[config.mk]
export PLATFORM = asap7
export DESIGN_NAME = mux_nbit_x4_rr
export DESIGN_NICKNAME = d
export VERILOG_FILES = /design/src/rtl/mux_nbit_x4_pkg.sv /design/src/rtl/mux_nbit_x4_rr_arb.sv /design/src/rtl/mux_nbit_x4_rr.sv
export SDC_FILE = /design/constraint.sdc
export NUM_CORES = 1
export LEC_CHECK = 0
export ABC_CLOCK_PERIOD_IN_PS = 335
export BUFFER_PORTS_ARGS = -buffer_cell BUFx4_ASAP7_75t_R
export CORE_ASPECT_RATIO = 1.5
export CORE_UTILIZATION = 52
export CORNER = BC
export CTS_BUF_LIST = BUFx4_ASAP7_75t_R
export DETAILED_ROUTE_END_ITERATION = 10
export GPL_TIMING_DRIVEN = 0
export PLACE_DENSITY = 0.93
export RECOVER_POWER = 100
export SLEW_MARGIN = 40
export SYNTH_ARGS = -nofsm -noshare
export SYNTH_HDL_FRONTEND = slang
export SYNTH_SLANG_ARGS = --single-unit
[constraint.sdc]
# times in ps, capacitances in fF
create_clock -name clk -period 335 [get_ports clk]
set_input_delay 16.75 -clock clk [delete_from_list [all_inputs] [get_ports clk]]
set_output_delay 16.75 -clock clk [all_outputs]
set_load 10 [all_outputs]
[src/rtl/mux_nbit_x4_pkg.sv]
// Shared constants and types for the four-channel round-robin merge block.
// Counter width applies only when MUX_NBIT_X4_RR_STATS_EN is defined.
package mux_nbit_x4_pkg;

   localparam int CH_W = 2;
   localparam int CNT_W = 16;

   localparam logic [CH_W-1:0] CH_A = 2'd0;
   localparam logic [CH_W-1:0] CH_B = 2'd1;
   localparam logic [CH_W-1:0] CH_C = 2'd2;
   localparam logic [CH_W-1:0] CH_D = 2'd3;

   localparam logic [CH_W-1:0] LAST_RST = CH_D;

   typedef enum logic {
      EMPTY = 1'b0,
      FULL  = 1'b1
   } out_state_t;

endpackage

[src/rtl/mux_nbit_x4_rr_arb.sv]
// Four-way rotating-priority arbiter.
// The search starts one past the most recently granted channel.
module rr_arbiter_x4
   import mux_nbit_x4_pkg::*;
(
   input  logic            clk,
   input  logic            reset,
   input  logic [3:0]      req,
   input  logic            advance,
   output logic [CH_W-1:0] grant,
   output logic            grant_valid
);

   logic [CH_W-1:0] last;
   logic [CH_W-1:0] idx;

   always_ff @(posedge clk) begin
      if (reset)
         last <= LAST_RST;
      else if (advance && grant_valid)
         last <= grant;
   end

   // Order last+1, last+2, last+3, last; wraps through the 2-bit add.
   always_comb begin
      grant = last;
      grant_valid = 1'b0;
      idx = last;
      for (int i = 1; i <= 4; i++) begin
         idx = last + CH_W'(i);
         if (!grant_valid && req[idx]) begin
            grant = idx;
            grant_valid = 1'b1;
         end
      end
   end

endmodule

[src/rtl/mux_nbit_x4_rr.sv]
// Four-channel round-robin merge onto one registered output with source tag.
// MUX_NBIT_X4_RR_STATS_EN adds saturating per-channel accept counters.
module mux_nbit_x4_rr
   import mux_nbit_x4_pkg::*;
#(
   parameter int BUS_WIDTH = 8
) (
   input  logic                 clk,
   input  logic                 reset,
   input  logic [BUS_WIDTH-1:0] a,
   input  logic [BUS_WIDTH-1:0] b,
   input  logic [BUS_WIDTH-1:0] c,
   input  logic [BUS_WIDTH-1:0] d,
   input  logic                 a_valid,
   input  logic                 b_valid,
   input  logic                 c_valid,
   input  logic                 d_valid,
   output logic                 a_ready,
   output logic                 b_ready,
   output logic                 c_ready,
   output logic                 d_ready,
   output logic [BUS_WIDTH-1:0] y,
   output logic [CH_W-1:0]      sel,
   output logic                 y_valid,
   input  logic                 y_ready
`ifdef MUX_NBIT_X4_RR_STATS_EN
   ,
   output logic [CNT_W-1:0]     cnt_a,
   output logic [CNT_W-1:0]     cnt_b,
   output logic [CNT_W-1:0]     cnt_c,
   output logic [CNT_W-1:0]     cnt_d
`endif
);

   out_state_t state, state_nx;

   logic [3:0]           req;
   logic [CH_W-1:0]      grant;
   logic                 grant_valid;
   logic                 load_en;
   logic                 accept;
   logic [BUS_WIDTH-1:0] win;

   assign req = {d_valid, c_valid, b_valid, a_valid};

   rr_arbiter_x4 u_arb (
      .clk         (clk),
      .reset       (reset),
      .req         (req),
      .advance     (accept),
      .grant       (grant),
      .grant_valid (grant_valid)
   );

   assign load_en = (state == EMPTY) || y_ready;
   // Gating with reset keeps a word from leaking through a reset edge.
   assign accept  = load_en && grant_valid && !reset;

   assign a_ready = accept && (grant == CH_A);
   assign b_ready = accept && (grant == CH_B);
   assign c_ready = accept && (grant == CH_C);
   assign d_ready = accept && (grant == CH_D);

   always_comb begin
      win = a;
      case (grant)
         CH_A:    win = a;
         CH_B:    win = b;
         CH_C:    win = c;
         default: win = d;
      endcase
   end

   always_ff @(posedge clk) begin
      if (reset)
         state <= EMPTY;
      else
         state <= state_nx;
   end

   always_comb begin
      state_nx = state;
      if (accept)
         state_nx = FULL;
      else if (state == FULL && y_ready)
         state_nx = EMPTY;
   end

   assign y_valid = (state == FULL);

   always_ff @(posedge clk) begin
      if (reset) begin
         y   <= '0;
         sel <= CH_A;
      end else if (accept) begin
         y   <= win;
         sel <= grant;
      end
   end

`ifdef MUX_NBIT_X4_RR_STATS_EN
   logic [CNT_W-1:0] cnt [4];

   always_ff @(posedge clk) begin
      if (reset) begin
         for (int i = 0; i < 4; i++)
            cnt[i] <= '0;
      end else begin
         for (int i = 0; i < 4; i++)
            if (accept && grant == CH_W'(i) && cnt[i] != '1)
               cnt[i] <= cnt[i] + 1'b1;
      end
   end

   assign cnt_a = cnt[0];
   assign cnt_b = cnt[1];
   assign cnt_c = cnt[2];
   assign cnt_d = cnt[3];
`endif

endmodule

[asap7_excerpts/config.mk]
# Excerpt of asap7/config.mk
# The design's config.mk overrides what is set with ?=.
export DONT_USE_CELLS          = *x1p*_ASAP7* *xp*_ASAP7*
export DONT_USE_CELLS          += SDF* ICG*
export MIN_ROUTING_LAYER       ?= M2
export MIN_CLK_ROUTING_LAYER   ?= M4
export MAX_ROUTING_LAYER       ?= M7
[asap7_excerpts/tech.lef]
# Excerpt of asap7/lef/asap7_tech_1x_201209.lef
LAYER M1
  TYPE ROUTING ;
  DIRECTION VERTICAL ;
  PITCH 0.036 ;
  WIDTH 0.018 ;
END M1
LAYER M2
  TYPE ROUTING ;
  DIRECTION HORIZONTAL ;
  WIDTH 0.018 ;
  PITCH 0.045 0.036 ;
END M2
LAYER M3
  TYPE ROUTING ;
  DIRECTION VERTICAL ;
  PITCH 0.036 ;
  WIDTH 0.018 ;
END M3
LAYER M4
  TYPE ROUTING ;
  DIRECTION HORIZONTAL ;
  PITCH 0.048 ;
  WIDTH 0.024 ;
END M4
LAYER M5
  TYPE ROUTING ;
  DIRECTION VERTICAL ;
  PITCH 0.048 ;
  WIDTH 0.024 ;
END M5
LAYER M6
  TYPE ROUTING ;
  DIRECTION HORIZONTAL ;
  PITCH 0.064 ;
  WIDTH 0.032 ;
END M6
LAYER M7
  TYPE ROUTING ;
  DIRECTION VERTICAL ;
  PITCH 0.064 ;
  WIDTH 0.032 ;
  TYPE ROUTING ;
  DIRECTION VERTICAL ;
END M7
# Excerpt of asap7/lef/asap7sc7p5t_28_R_1x_220121a.lef
SITE asap7sc7p5t
  CLASS CORE ;
  SIZE 0.054 BY 0.270 ;
END asap7sc7p5t
[asap7_excerpts/setRC.tcl]
# Excerpt of asap7/setRC.tcl
# kohm/um and fF/um, for estimates until the routed wires are extracted.
set_layer_rc -layer M2 -resistance 4.62311E-02 -capacitance 1.84542E-01
set_layer_rc -layer M3 -resistance 3.63251E-02 -capacitance 1.53955E-01
set_layer_rc -layer M4 -resistance 2.03083E-02 -capacitance 1.89434E-01
set_layer_rc -layer M5 -resistance 1.93005E-02 -capacitance 1.71593E-01
set_layer_rc -layer M6 -resistance 1.18619E-02 -capacitance 1.76146E-01
set_layer_rc -layer M7 -resistance 1.25311E-02 -capacitance 1.47030E-01
set_wire_rc -signal -resistance 3.23151E-02 -capacitance 1.73323E-01
set_wire_rc -clock -resistance 5.13971E-02 -capacitance 1.44549E-01
[asap7_excerpts/cells.lib]
/* Excerpt of the cell library that the flow read, with its values unchanged. It holds, for a
   selection of cell families, the type with the most instances after synthesis of the first run. It
   also covers part of the worst setup path after layout of the first run. Some of that path's arcs
   have their delay table, with only the index points near the path's slews and loads. All files
   have the units and conditions of the first. Other cells, attributes and tables are omitted. */
/* asap7/lib/NLDM/asap7sc7p5t_INVBUF_RVT_FF_nldm_220122.lib.gz */
library (asap7sc7p5t_INVBUF_RVT_FF_nldm_211120) {
  delay_model : table_lookup;
  capacitive_load_unit (1,ff);
  leakage_power_unit : "1pW";
  time_unit : "1ps";
  voltage_unit : "1V";
  nom_temperature : 0;
  nom_voltage : 0.77;
  operating_conditions (PVT_0P77V_0C) {
    process : 1;
    temperature : 0;
    voltage : 0.77;
  }
  lu_table_template (delay_template_7x7_x1) {
    variable_1 : input_net_transition;
    variable_2 : total_output_net_capacitance;
  }
  cell (BUFx2_ASAP7_75t_R) {
    area : 0.0729;
    pin (Y) {
      direction : output;
      function : "A";
      timing () {
        related_pin : "A";
        timing_sense : positive_unate;
        timing_type : combinational;
        cell_rise (delay_template_7x7_x1) {
          index_1 ("10, 20");
          index_2 ("5.76, 11.52");
          values ( \
            "20.7855, 28.5441", \
            "23.4934, 31.2509" \
          );
        }
      }
    }
    pin (A) {
      direction : input;
      capacitance : 0.577042;
    }
  }
  cell (INVx1_ASAP7_75t_R) {
    area : 0.04374;
    leakage_power () {
      value : 32.6162;
    }
    pin (Y) {
      direction : output;
      function : "!A";
    }
    pin (A) {
      direction : input;
      capacitance : 0.683716;
    }
  }
}
/* asap7/lib/NLDM/asap7sc7p5t_OA_RVT_FF_nldm_211120.lib.gz */
library (asap7sc7p5t_OA_RVT_FF_nldm_211120) {
  cell (OA21x2_ASAP7_75t_R) {
    area : 0.10206;
    leakage_power () {
      value : 118.393;
    }
    pin (Y) {
      direction : output;
      function : "(A1 * B) + (A2 * B)";
    }
    pin (A1) {
      direction : input;
      capacitance : 0.618357;
    }
    pin (A2) {
      direction : input;
      capacitance : 0.64849;
    }
    pin (B) {
      direction : input;
      capacitance : 0.636321;
    }
  }
}
/* asap7/lib/NLDM/asap7sc7p5t_SIMPLE_RVT_FF_nldm_211120.lib.gz */
library (asap7sc7p5t_SIMPLE_RVT_FF_nldm_250407) {
  lu_table_template (delay_template_7x7) {
    variable_1 : input_net_transition;
    variable_2 : total_output_net_capacitance;
  }
  cell (AND3x1_ASAP7_75t_R) {
    area : 0.08748;
    cell_leakage_power : 64.4823;
    leakage_power () {
      value : 64.4823;
    }
    pin (Y) {
      direction : output;
      function : "(A * B * C)";
      timing () {
        related_pin : "A";
        timing_sense : positive_unate;
        timing_type : combinational;
        cell_rise (delay_template_7x7) {
          index_1 ("40, 80");
          index_2 ("0.72, 1.44, 2.88");
          values ( \
            "23.2598, 25.891, 30.4629", \
            "28.0943, 30.7526, 35.2763" \
          );
        }
      }
      timing () {
        related_pin : "B";
        timing_sense : positive_unate;
        timing_type : combinational;
        cell_fall (delay_template_7x7) {
          index_1 ("20, 40");
          index_2 ("1.44, 2.88, 5.76");
          values ( \
            "17.1399, 20.6945, 27.4595", \
            "20.8739, 24.4796, 31.3095" \
          );
        }
      }
    }
    pin (A) {
      direction : input;
      capacitance : 0.653322;
    }
    pin (B) {
      direction : input;
      capacitance : 0.612447;
    }
    pin (C) {
      direction : input;
      capacitance : 0.645417;
    }
  }
  cell (NAND2x1_ASAP7_75t_R) {
    area : 0.08748;
    pin (Y) {
      direction : output;
      function : "(!A) + (!B)";
      timing () {
        related_pin : "A";
        timing_sense : negative_unate;
        timing_type : combinational;
        cell_rise (delay_template_7x7) {
          index_1 ("20, 40, 80");
          index_2 ("2.88, 5.76, 11.52");
          values ( \
            "18.764, 26.4519, 41.6977", \
            "24.8797, 33.49, 48.736", \
            "33.6571, 44.9163, 62.784" \
          );
        }
      }
    }
    pin (A) {
      direction : input;
      capacitance : 1.07898;
    }
    pin (B) {
      direction : input;
      capacitance : 1.08055;
    }
  }
  cell (OR2x2_ASAP7_75t_R) {
    area : 0.08748;
    pin (Y) {
      direction : output;
      function : "(A) + (B)";
      timing () {
        related_pin : "A";
        timing_sense : positive_unate;
        timing_type : combinational;
        cell_fall (delay_template_7x7) {
          index_1 ("10, 20");
          index_2 ("1.44, 2.88, 5.76");
          values ( \
            "17.8061, 20.2612, 24.362", \
            "20.041, 22.4971, 26.5933" \
          );
        }
      }
    }
    pin (A) {
      direction : input;
      capacitance : 0.574119;
    }
    pin (B) {
      direction : input;
      capacitance : 0.572042;
    }
  }
}
/* asap7/lib/NLDM/asap7sc7p5t_SEQ_RVT_FF_nldm_220123.lib */
library (asap7sc7p5t_SEQ_RVT_FF_nldm_220123) {
  lu_table_template (delay_template_7x7) {
    variable_1 : input_net_transition;
    variable_2 : total_output_net_capacitance;
  }
  cell (DFFHQNx1_ASAP7_75t_R) {
    area : 0.2916;
    leakage_power () {
      value : 150.698;
    }
    pin (QN) {
      direction : output;
      function : "IQN";
      timing () {
        related_pin : "CLK";
        timing_sense : non_unate;
        timing_type : rising_edge;
        cell_fall (delay_template_7x7) {
          index_1 ("5, 10, 20, 40");
          index_2 ("0.72, 1.44");
          values ( \
            "32.221, 35.789", \
            "33.746, 37.3171", \
            "36.461, 40.0331", \
            "40.3932, 43.9543" \
          );
        }
      }
    }
    pin (CLK) {
      direction : input;
      capacitance : 0.52201;
    }
    pin (D) {
      direction : input;
      capacitance : 0.62135;
    }
    ff (IQN,IQNN) {
      clocked_on : "CLK";
      next_state : "!D";
    }
  }
}
# The excerpt's cells in the synthesized netlist of the first run
synth_cells_by_type:
  columns: ["cell", "n", "total_area_um2"]
  rows:
  - ["AND3x1", 22, 1.925]
  - ["INVx1", 15, 0.656]
  - ["DFFHQNx1", 13, 3.791]
  - ["OA21x2", 11, 1.123]
  - ["BUFx2", 5, 0.364]
  - ["NAND2x1", 3, 0.262]
  - ["OR2x2", 1, 0.087]
  - ["types not in the excerpt (17)", 47, 5.468]
  - ["all cells", 117, 13.676]

# Slew, load and delay along the final worst setup path of the first run
# Extracted parasitics: loads include the wires, and delays are computed at the effective capacitance, not at the whole load.
layout_path_start:
  path_kind: "register -> output"
  launch_clk_at_ps: 36.4
layout_arcs:
  columns: ["cell", "arc", "edge_in_out", "input_wire_delay_ps", "input_transition_ps", "fanout", "load_fF", "arc_delay_ps"]
  rows:
  - ["DFFHQNx1", "CLK to QN", "rise to fall", 0.0, 13.0, 1, 0.67, 34.3]
  - ["BUFx2", "A to Y", "fall to fall", 0.1, 12.3, 9, 8.38, 24.1]
  - ["AND3x1", "B to Y", "fall to fall", 1.4, 25.9, 2, 1.73, 18.9]
  - ["OR2x2", "A to Y", "fall to fall", 0.0, 11.7, 2, 1.21, 17.8]
  - ["BUFx2", "A to Y", "fall to fall", 0.1, 7.4, 10, 8.10, 22.7]
  - ["NAND2x1", "A to Y", "fall to rise", 0.4, 24.2, 10, 7.70, 32.7]
  - ["AND3x1", "A to Y", "rise to rise", 0.4, 53.6, 1, 0.83, 25.3]
  - ["BUFx2", "A to Y", "rise to rise", 0.1, 10.4, 1, 10.17, 26.4]
layout_capture:
  arrival_ps: 241.9
  t_required_ps: 318.2
  path_slack_ps: 76.4

==> results of run 1 <==
[synthesized netlist by cell type (all sizes together)]
cell    instances
INV            16
OA21           11
OR3             1
AOI21           1
AO21            9
AOI211          1
AND3           22
OA211           9
AND2            3
OAI21           2
OA222           1
AOI22           1
NAND2           4
DFFHQN         13
NOR2            5
BUF             8
AO221           8
OR4             1
OR2             1
[metal layers]
layer | routed length, microns | part of all wire, % | vias to the layer above | track usage [%]
M1 | - | - | 540 | -
M2 | 110 | 32 | 645 | 17.7
M3 | 173 | 50 | 108 | 17.4
M4 | 41 | 12 | 34 | 3.66
M5 | 23 | 6.6 | 0 | 4.66
M6 | 0 | 0 | 0 | 0
M7 | 0 | 0 | - | 0
[sequential cells by signal, summed over array words and instances, names as in the netlist]
signal,cells
u_arb.last,2
sel,2
y_valid,1
y,8
[worst max-delay path, stage by stage, from the launching register on]
cell	delay [ps]
DFFHQNx1	34
BUFx2	24
AND3x1	19
OR2x2	18
BUFx2	23
NAND2x1	33
AND3x1	25
BUFx2	26
[worst max path at each step]
stage / slack (ps) / end / from / cells past startpoint
detailed placement: 127 / a_ready / u_arb.last[1] / 8
floorplan: 134 / a_ready / u_arb.last[1] / 7
finish: 76 / c_ready / u_arb.last[1] / 7
CTS: 86 / a_ready / u_arb.last[1] / 8
global placement: 128 / a_ready / u_arb.last[1] / 8
global route: 70 / c_ready / u_arb.last[1] / 7
[cell families after synthesis]
family	share of synthesized area (%)
buffers and inverters	10.9
AOI/OAI and AO/OA	37.1
DFF	27.7
and+or+nand+nor	24.3
[report_power, final]
part	leakage [nW]	switching, mW	internal (mW)
Clock	0.304	0.0196	0.0284
Combinational	10.3	0.0881	0.0675
Sequential	2.04	0.00450	0.0763
[layout by cell type, fill, tap and decap left out]
cell and instances:
AND2x2 3, AND3x1 22, AO21x1 9, AO221x1 1, AO221x2 7, AOI211x1 1, AOI21x1 1, AOI22x1 1
BUFx2 22, BUFx4 42, BUFx4f 1, BUFx6f 1, DFFHQNx1 13, INVx1 15, INVx2 1, NAND2x1 4
NOR2x1 5, OA211x2 9, OA21x2 11, OA222x2 1, OAI21x1 2, OR2x2 1, OR3x2 1, OR4x1 1
[through the flow]
stage          setup WS [ps]  instance area (sq um)
2_1_floorplan            134                   13.7
3_3_place_gp             128                   20.4
3_5_place_dp             127                   20.4
4_1_cts                 86.4                   20.8
5_1_grt                 69.8                   20.3
6_report                76.4                   20.3
[layout make-up]
| cell class | instances | area, sq um | area share (%) |
|---|---|---|---|
| Multi-Input combinational cell | 80 | 8.34 | 41.1 |
| Tap cell | 44 | 1.28 | 6.33 |
| Clock buffer | 4 | 0.408 | 2.01 |
| Buffer | 8 | 0.700 | 3.45 |
| Timing Repair Buffer | 54 | 5.04 | 24.9 |
| Inverter | 16 | 0.714 | 3.52 |
| Sequential cell | 13 | 3.79 | 18.7 |
==> results by group, run 1 <==
Pwr
  – Pwr/cell area: 14000 mW/mm^2
  – Worst vdd ir: 0.00623 V
  – P_leak: 12.6 nW
  – Total power: 0.284 mW

Placed design
  – Gp weighted congestion: 0.485
  – Dpl hpwl: 289 microns
  – PortBufs: 53
  – Placed cells: 214

Min path
  – Hold_sp: reset
  – Min-Delay Path Class: primary input to flip-flop
  – Min-Delay Endpoint: sel[1]
  – Hold depth: 3

Setup path
  – Critical path required time: 318 ps
  – Critical R2R Launch: u_arb.last[1]
  – RR Endpoint: y[7]
  – Crit Path Category: flip-flop to primary output
  – Setup slack, reg-to-reg: 133 ps
  – CP max FO: 10
  – Worst Setup Start Kind: flip-flop
  – Setup crit end kind: primary output
  – Crit path DAT: 242 ps
  – Depth of the most critical reg-to-reg path: 7

Timing
  – Slew margin rel.: 83.2%
  – Setup TNS: 0 ps
  – Final Max Tran Viols: 0
  – Tmin final: 259 ps
  – Hold_ws: 2.95 ps
  – Skew final: 1.37 ps
  – Finish-stage setup viols: 0
  – Unrepaired setup endpoints after global routing: no
  – Worst slew pin tran: 53.7 ps
  – FMAX: 3870 MHz
  – Fin crit share: 77.2%
  – Final Hold Vio Count: 0

Cells and area
  – Fin nets: 215
  – Fill cells: 131
  – Core Util, Final: 82.1%
  – Share of cells above drive strength 1: 57.1%
  – # diodes: 0
  – Area growth from synthesis to layout: 48.3%
  – Fin cells: 219

Clock tree
  – Bufs on Longest Clock Path: 2
  – H-tree depth: 1
  – Cts hold-fix bufs: 1
  – Setup bufs post-CTS: 0
  – CTS sink cnt: 13
  – CTS Root Cell: BUFx4
  – Cts bufs inserted: 3
  – CTS tree: done
  – Clock-pin slew on the worst setup and hold paths: 13 ps
  – Worst-Skew Late Latency: 36 ps
  – Gates resized, CTS repair: 0

Die
  – Boundary pin count: 54
  – Starting Density: 55.4%
  – Die X: 6.19 microns
  – Die H: 8.28 microns
  – DIE AREA: 51.2 sq um
  – Core area: 24.7 sq um
  – # rows: 22

Global routing
  – Vias in the first global route: 1299
  – Pin count of the biggest net entering global routing: 11
  – First-pass GRT wire length: 566 microns
  – GRT Residual Overflow: 0
  – All-Layer GR Usage: 8.86%

Synthesis
  – Post-synth top area share: 27.7%
  – Cell variety after synth: 24
  – Synthesis-stage register bit count: 13
  – Synthesized Nets: 156
  – Synth Warn #: 1
  – Synth top area cells: DFFHQNx1 (28%), AND3x1 (14%), AO221x2 (8.2%)
  – Post-Syn Area: 13.7 sq um
  – Post-synthesis cell count: 117
  – Synthesized area per cell: 0.117 sq um
  – Sequential area share after synthesis: 27.7%
  – Area leader, netlist: DFFHQNx1

Routing
  – Detailed Route WL: 349 microns
  – Routed len/inst: 1.59 microns
  – Initial DRC count: 29
  – Total number of vias: 1327
  – Drt drc: 0
  – Routed vias/inst: 6.06
  – Pre-antenna DRT Iters: 4
  – ANT nets after route: 0

Status
  – Outcome: finished, final reports clean

Flow run
  – Max Cap Violations: 0
(Power assumes the default switching activity.)
==> run 2, diff against run 1 <==
--- a/config.mk
+++ b/config.mk
@@ -5,15 +5,15 @@
 export SDC_FILE = /design/constraint.sdc
 export NUM_CORES = 1
 export LEC_CHECK = 0
-export ABC_CLOCK_PERIOD_IN_PS = 335
+export ABC_CLOCK_PERIOD_IN_PS = 260
 export BUFFER_PORTS_ARGS = -buffer_cell BUFx4_ASAP7_75t_R
 export CORE_ASPECT_RATIO = 1.5
-export CORE_UTILIZATION = 52
+export CORE_UTILIZATION = 48
 export CORNER = BC
 export CTS_BUF_LIST = BUFx4_ASAP7_75t_R
 export DETAILED_ROUTE_END_ITERATION = 10
 export GPL_TIMING_DRIVEN = 0
-export PLACE_DENSITY = 0.93
+export PLACE_DENSITY = 0.88
 export RECOVER_POWER = 100
 export SLEW_MARGIN = 40
 export SYNTH_ARGS = -nofsm -noshare
==> constraint.sdc (replaced) <==
# times in ps, capacitances in fF
create_clock -name clk -period 260 [get_ports clk]
set_input_delay 13 -clock clk [delete_from_list [all_inputs] [get_ports clk]]
set_output_delay 13 -clock clk [all_outputs]
set_load 10 [all_outputs]
==> run 2 against run 1 <==
Flip-flop and latch count unchanged. Cell area up 1.3%. Total power up 30%. Register-to-register slack worse by 59 ps. Clock skew down 0.59 ps. Cell count up 1.4%. Wire length unchanged. Sequential share of layout area down 0.24 points. Non-clock buffer count up 1. Global-route usage down 0.51 points.
==> results by group, run 2 (synthesis results as in run 1) <==
Setup path
  – Worst Setup Start Kind: flip-flop
  – CP max FO: 10 (unchanged)
  – Crit Path Category: flip-flop to primary output
  – CP peak stage delay: 38 ps (+4 ps)
  – Critical R2R Launch: u_arb.last[1]
  – Crit path DAT: 233 ps (-9 ps)
  – CP max-delay cell: DFFHQNx1
  – Most used cell, CP: BUFx2
  – Depth of the most critical reg-to-reg path: 7 (unchanged)
  – Setup crit end kind: primary output
  – Setup slack, reg-to-reg: 74 ps (-59 ps)
  – Critical Path, Cell by Cell: BUFx6f -> NAND2x1 -> OA21x2 -> OA222x2 -> BUFx2 -> AND2x2 -> AND3x1 -> BUFx2
  – RR Endpoint: y[7]
  – Critical path required time: 247 ps (-71 ps)

Timing
  – Fin crit share: 94.4%
  – Skew final: 0.778 ps (-0.589 ps)
  – Unrepaired setup endpoints after global routing: no
  – Tmin final: 246 ps
  – Worst slew pin tran: 50.1 ps (-3.60 ps)
  – Finish-stage setup viols: 0 (unchanged)
  – Setup slack after layout: 14.4 ps (-61.9 ps)
  – Final Hold Vio Count: 0 (unchanged)
  – Slew margin rel.: 84.4% (+1.1 points)
  – Setup TNS: 0 ps (unchanged)
  – FMAX: 4070 MHz
  – Final Max Tran Viols: 0 (unchanged)

Cells and area
  – Largest Register: y
  – Share of cells above drive strength 1: 58.0% (+0.81 points)
  – Commonest non-fill, non-tap cells in the layout: BUFx4 (42), AND3x1 (22), BUFx2 (22)
  – Design area: 20.5 sq um (+1.3%)
  – # diodes: 0 (unchanged)
  – Fin nets: 216 (+0.47%)
  – Area growth from synthesis to layout: 50.2%
  – Most common cell after layout, fill and taps aside: BUFx4
  – Core Util, Final: 76.6% (-5.5 points)
  – Max reg flops: 8 (unchanged)
  – Largest registers: y x8, sel x2, u_arb.last x2

Pwr
  – Total power: 0.369 mW (+30%)
  – Worst vdd ir: 0.00880 V (+41%)
  – Sequential share of power: 28.3% (about the same)
  – Logic pwr share: 54.9% (+0.2 points)
  – Pwr/cell area: 18000 mW/mm^2 (+28%)
  – Clock Power Share: 16.8% (about the same)
  – Cell Int Power: 0.224 mW (+30%)
  – Net Switching: 0.145 mW (+29%)
  – P_leak: 12.8 nW (+1.6%)
  – Sw Share: 39.3% (-0.10 points)

Clock tree
  – Gates resized, CTS repair: 0 (unchanged)
  – Setup bufs post-CTS: 0 (unchanged)
  – H-tree depth: 1 (unchanged)
  – Clock-pin slew on the worst setup and hold paths: 13 ps (about the same)
  – Worst-Skew Late Latency: 36 ps (about the same)
  – CTS tree: done
  – CTS sink cnt: 13 (unchanged)
  – Cts bufs inserted: 3 (unchanged)
  – Bufs on Longest Clock Path: 2 (unchanged)
  – Cts hold-fix bufs: 2 (+1)
  – CTS Root Cell: BUFx4

Die
  – Die H: 8.54 microns (+3.1%)
  – Core area: 26.8 sq um (+8.6%)
  – Starting Density: 51.0% (-4.4 points)
  – DIE AREA: 54.3 sq um (+5.9%)
  – Boundary pin count: 54 (unchanged)
  – # rows: 23 (+4.5%)
  – Die X: 6.36 microns (+2.8%)

Placed design
  – Placed cell area: 20.4 sq um (+0.29%)
  – Place WS: 56.6 ps (-70.7 ps)
  – PortBufs: 53 (unchanged)
  – Dpl hpwl: 291 microns (+0.76%)
  – Gp weighted congestion: 0.486 (+0.39%)

Min path
  – Min-Delay Path Class: primary input to flip-flop
  – Hold_sp: y_ready
  – Min-Delay Endpoint: y_valid
  – Hold depth: 3 (unchanged)

Global routing
  – First-pass GRT wire length: 572 microns (+1.1%)
  – Vias in the first global route: 1297 (-0.15%)
  – All-Layer GR Usage: 8.35% (-0.51 points)
  – GRT Residual Overflow: 0 (unchanged)
  – Pin count of the biggest net entering global routing: 11 (unchanged)

Routing
  – Detailed Route WL: 349 microns (unchanged)
  – Pre-antenna DRT Iters: 3 (-1)
  – ANT nets after route: 0 (unchanged)
  – Drt drc: 0 (unchanged)
  – Total number of vias: 1307 (-1.5%)
  – Initial DRC count: 28 (-3.4%)
  – Routed len/inst: 1.57 microns (-1.4%)
  – Routed vias/inst: 5.89 (-2.8%)

Flow run
  – Max Cap Violations: 0 (unchanged)

Status
  – Outcome: finished, final reports clean
run 2: cell count changes in the layout (fill, tap and decap cells not counted):
cell | before | now
NAND2x1 | 4 | 3
NAND2x2 | 0 | 1
BUFx6f | 1 | 2
run 2: layout make-up:
cell class,count,area [sq um]
flip-flops and latches,13,3.79
fillers,154,6.28
inverters,16,0.714
plain buffers,8,0.773
repair buffers,55,5.12
multi-input cells,80,8.40
well taps,46,1.34
clock buffers,4,0.408
run 2: metal layers:
layer	up-vias	routed length [microns]	global-route usage (%)
M7	-	0	0
M6	0	0	0
M5	0	30	5.79
M4	26	29	2.43
M3	80	167	17.0
M2	659	122	15.6
M1	542	-	-
run 2: power by group through the flow:
stage / registers, mW / logic, mW / clock network (mW)
after floorplan: 0.106 / 0.155 / 0
after global placement: 0.107 / 0.209 / 0
after detailed placement: 0.107 / 0.211 / 0
after CTS: 0.105 / 0.212 / 0.0615
after global routing: 0.105 / 0.209 / 0.0628
final: 0.104 / 0.203 / 0.0619
run 2: worst max-delay path by stage:
stage | start | endpoint | slack (ps) | cells past startpoint
after global routing | u_arb.last[1] | a_ready | 10 | 8
final | u_arb.last[1] | a_ready | 14 | 8
after detailed placement | u_arb.last[1] | a_ready | 57 | 8
after floorplan | u_arb.last[1] | a_ready | 62 | 7
after global placement | u_arb.last[1] | a_ready | 58 | 8
after CTS | u_arb.last[1] | a_ready | 16 | 8
run 2: per-stage QoR:
stage	instances	hold slack, ps
3_3_place_gp	216	26.7
5_1_grt	222	1.05
6_report	222	1.24
3_5_place_dp	216	27.0
2_1_floorplan	117	8.26
4_1_cts	222	1.19
run 2: worst max-delay path, delay by kind of cell, from the launching register on:
family	cells	cell delay, ps
buffers and inverters	3	65
AO/OA/AOI/OAI	2	43
AND/OR/NAND/NOR	3	47
flip-flops	1	38
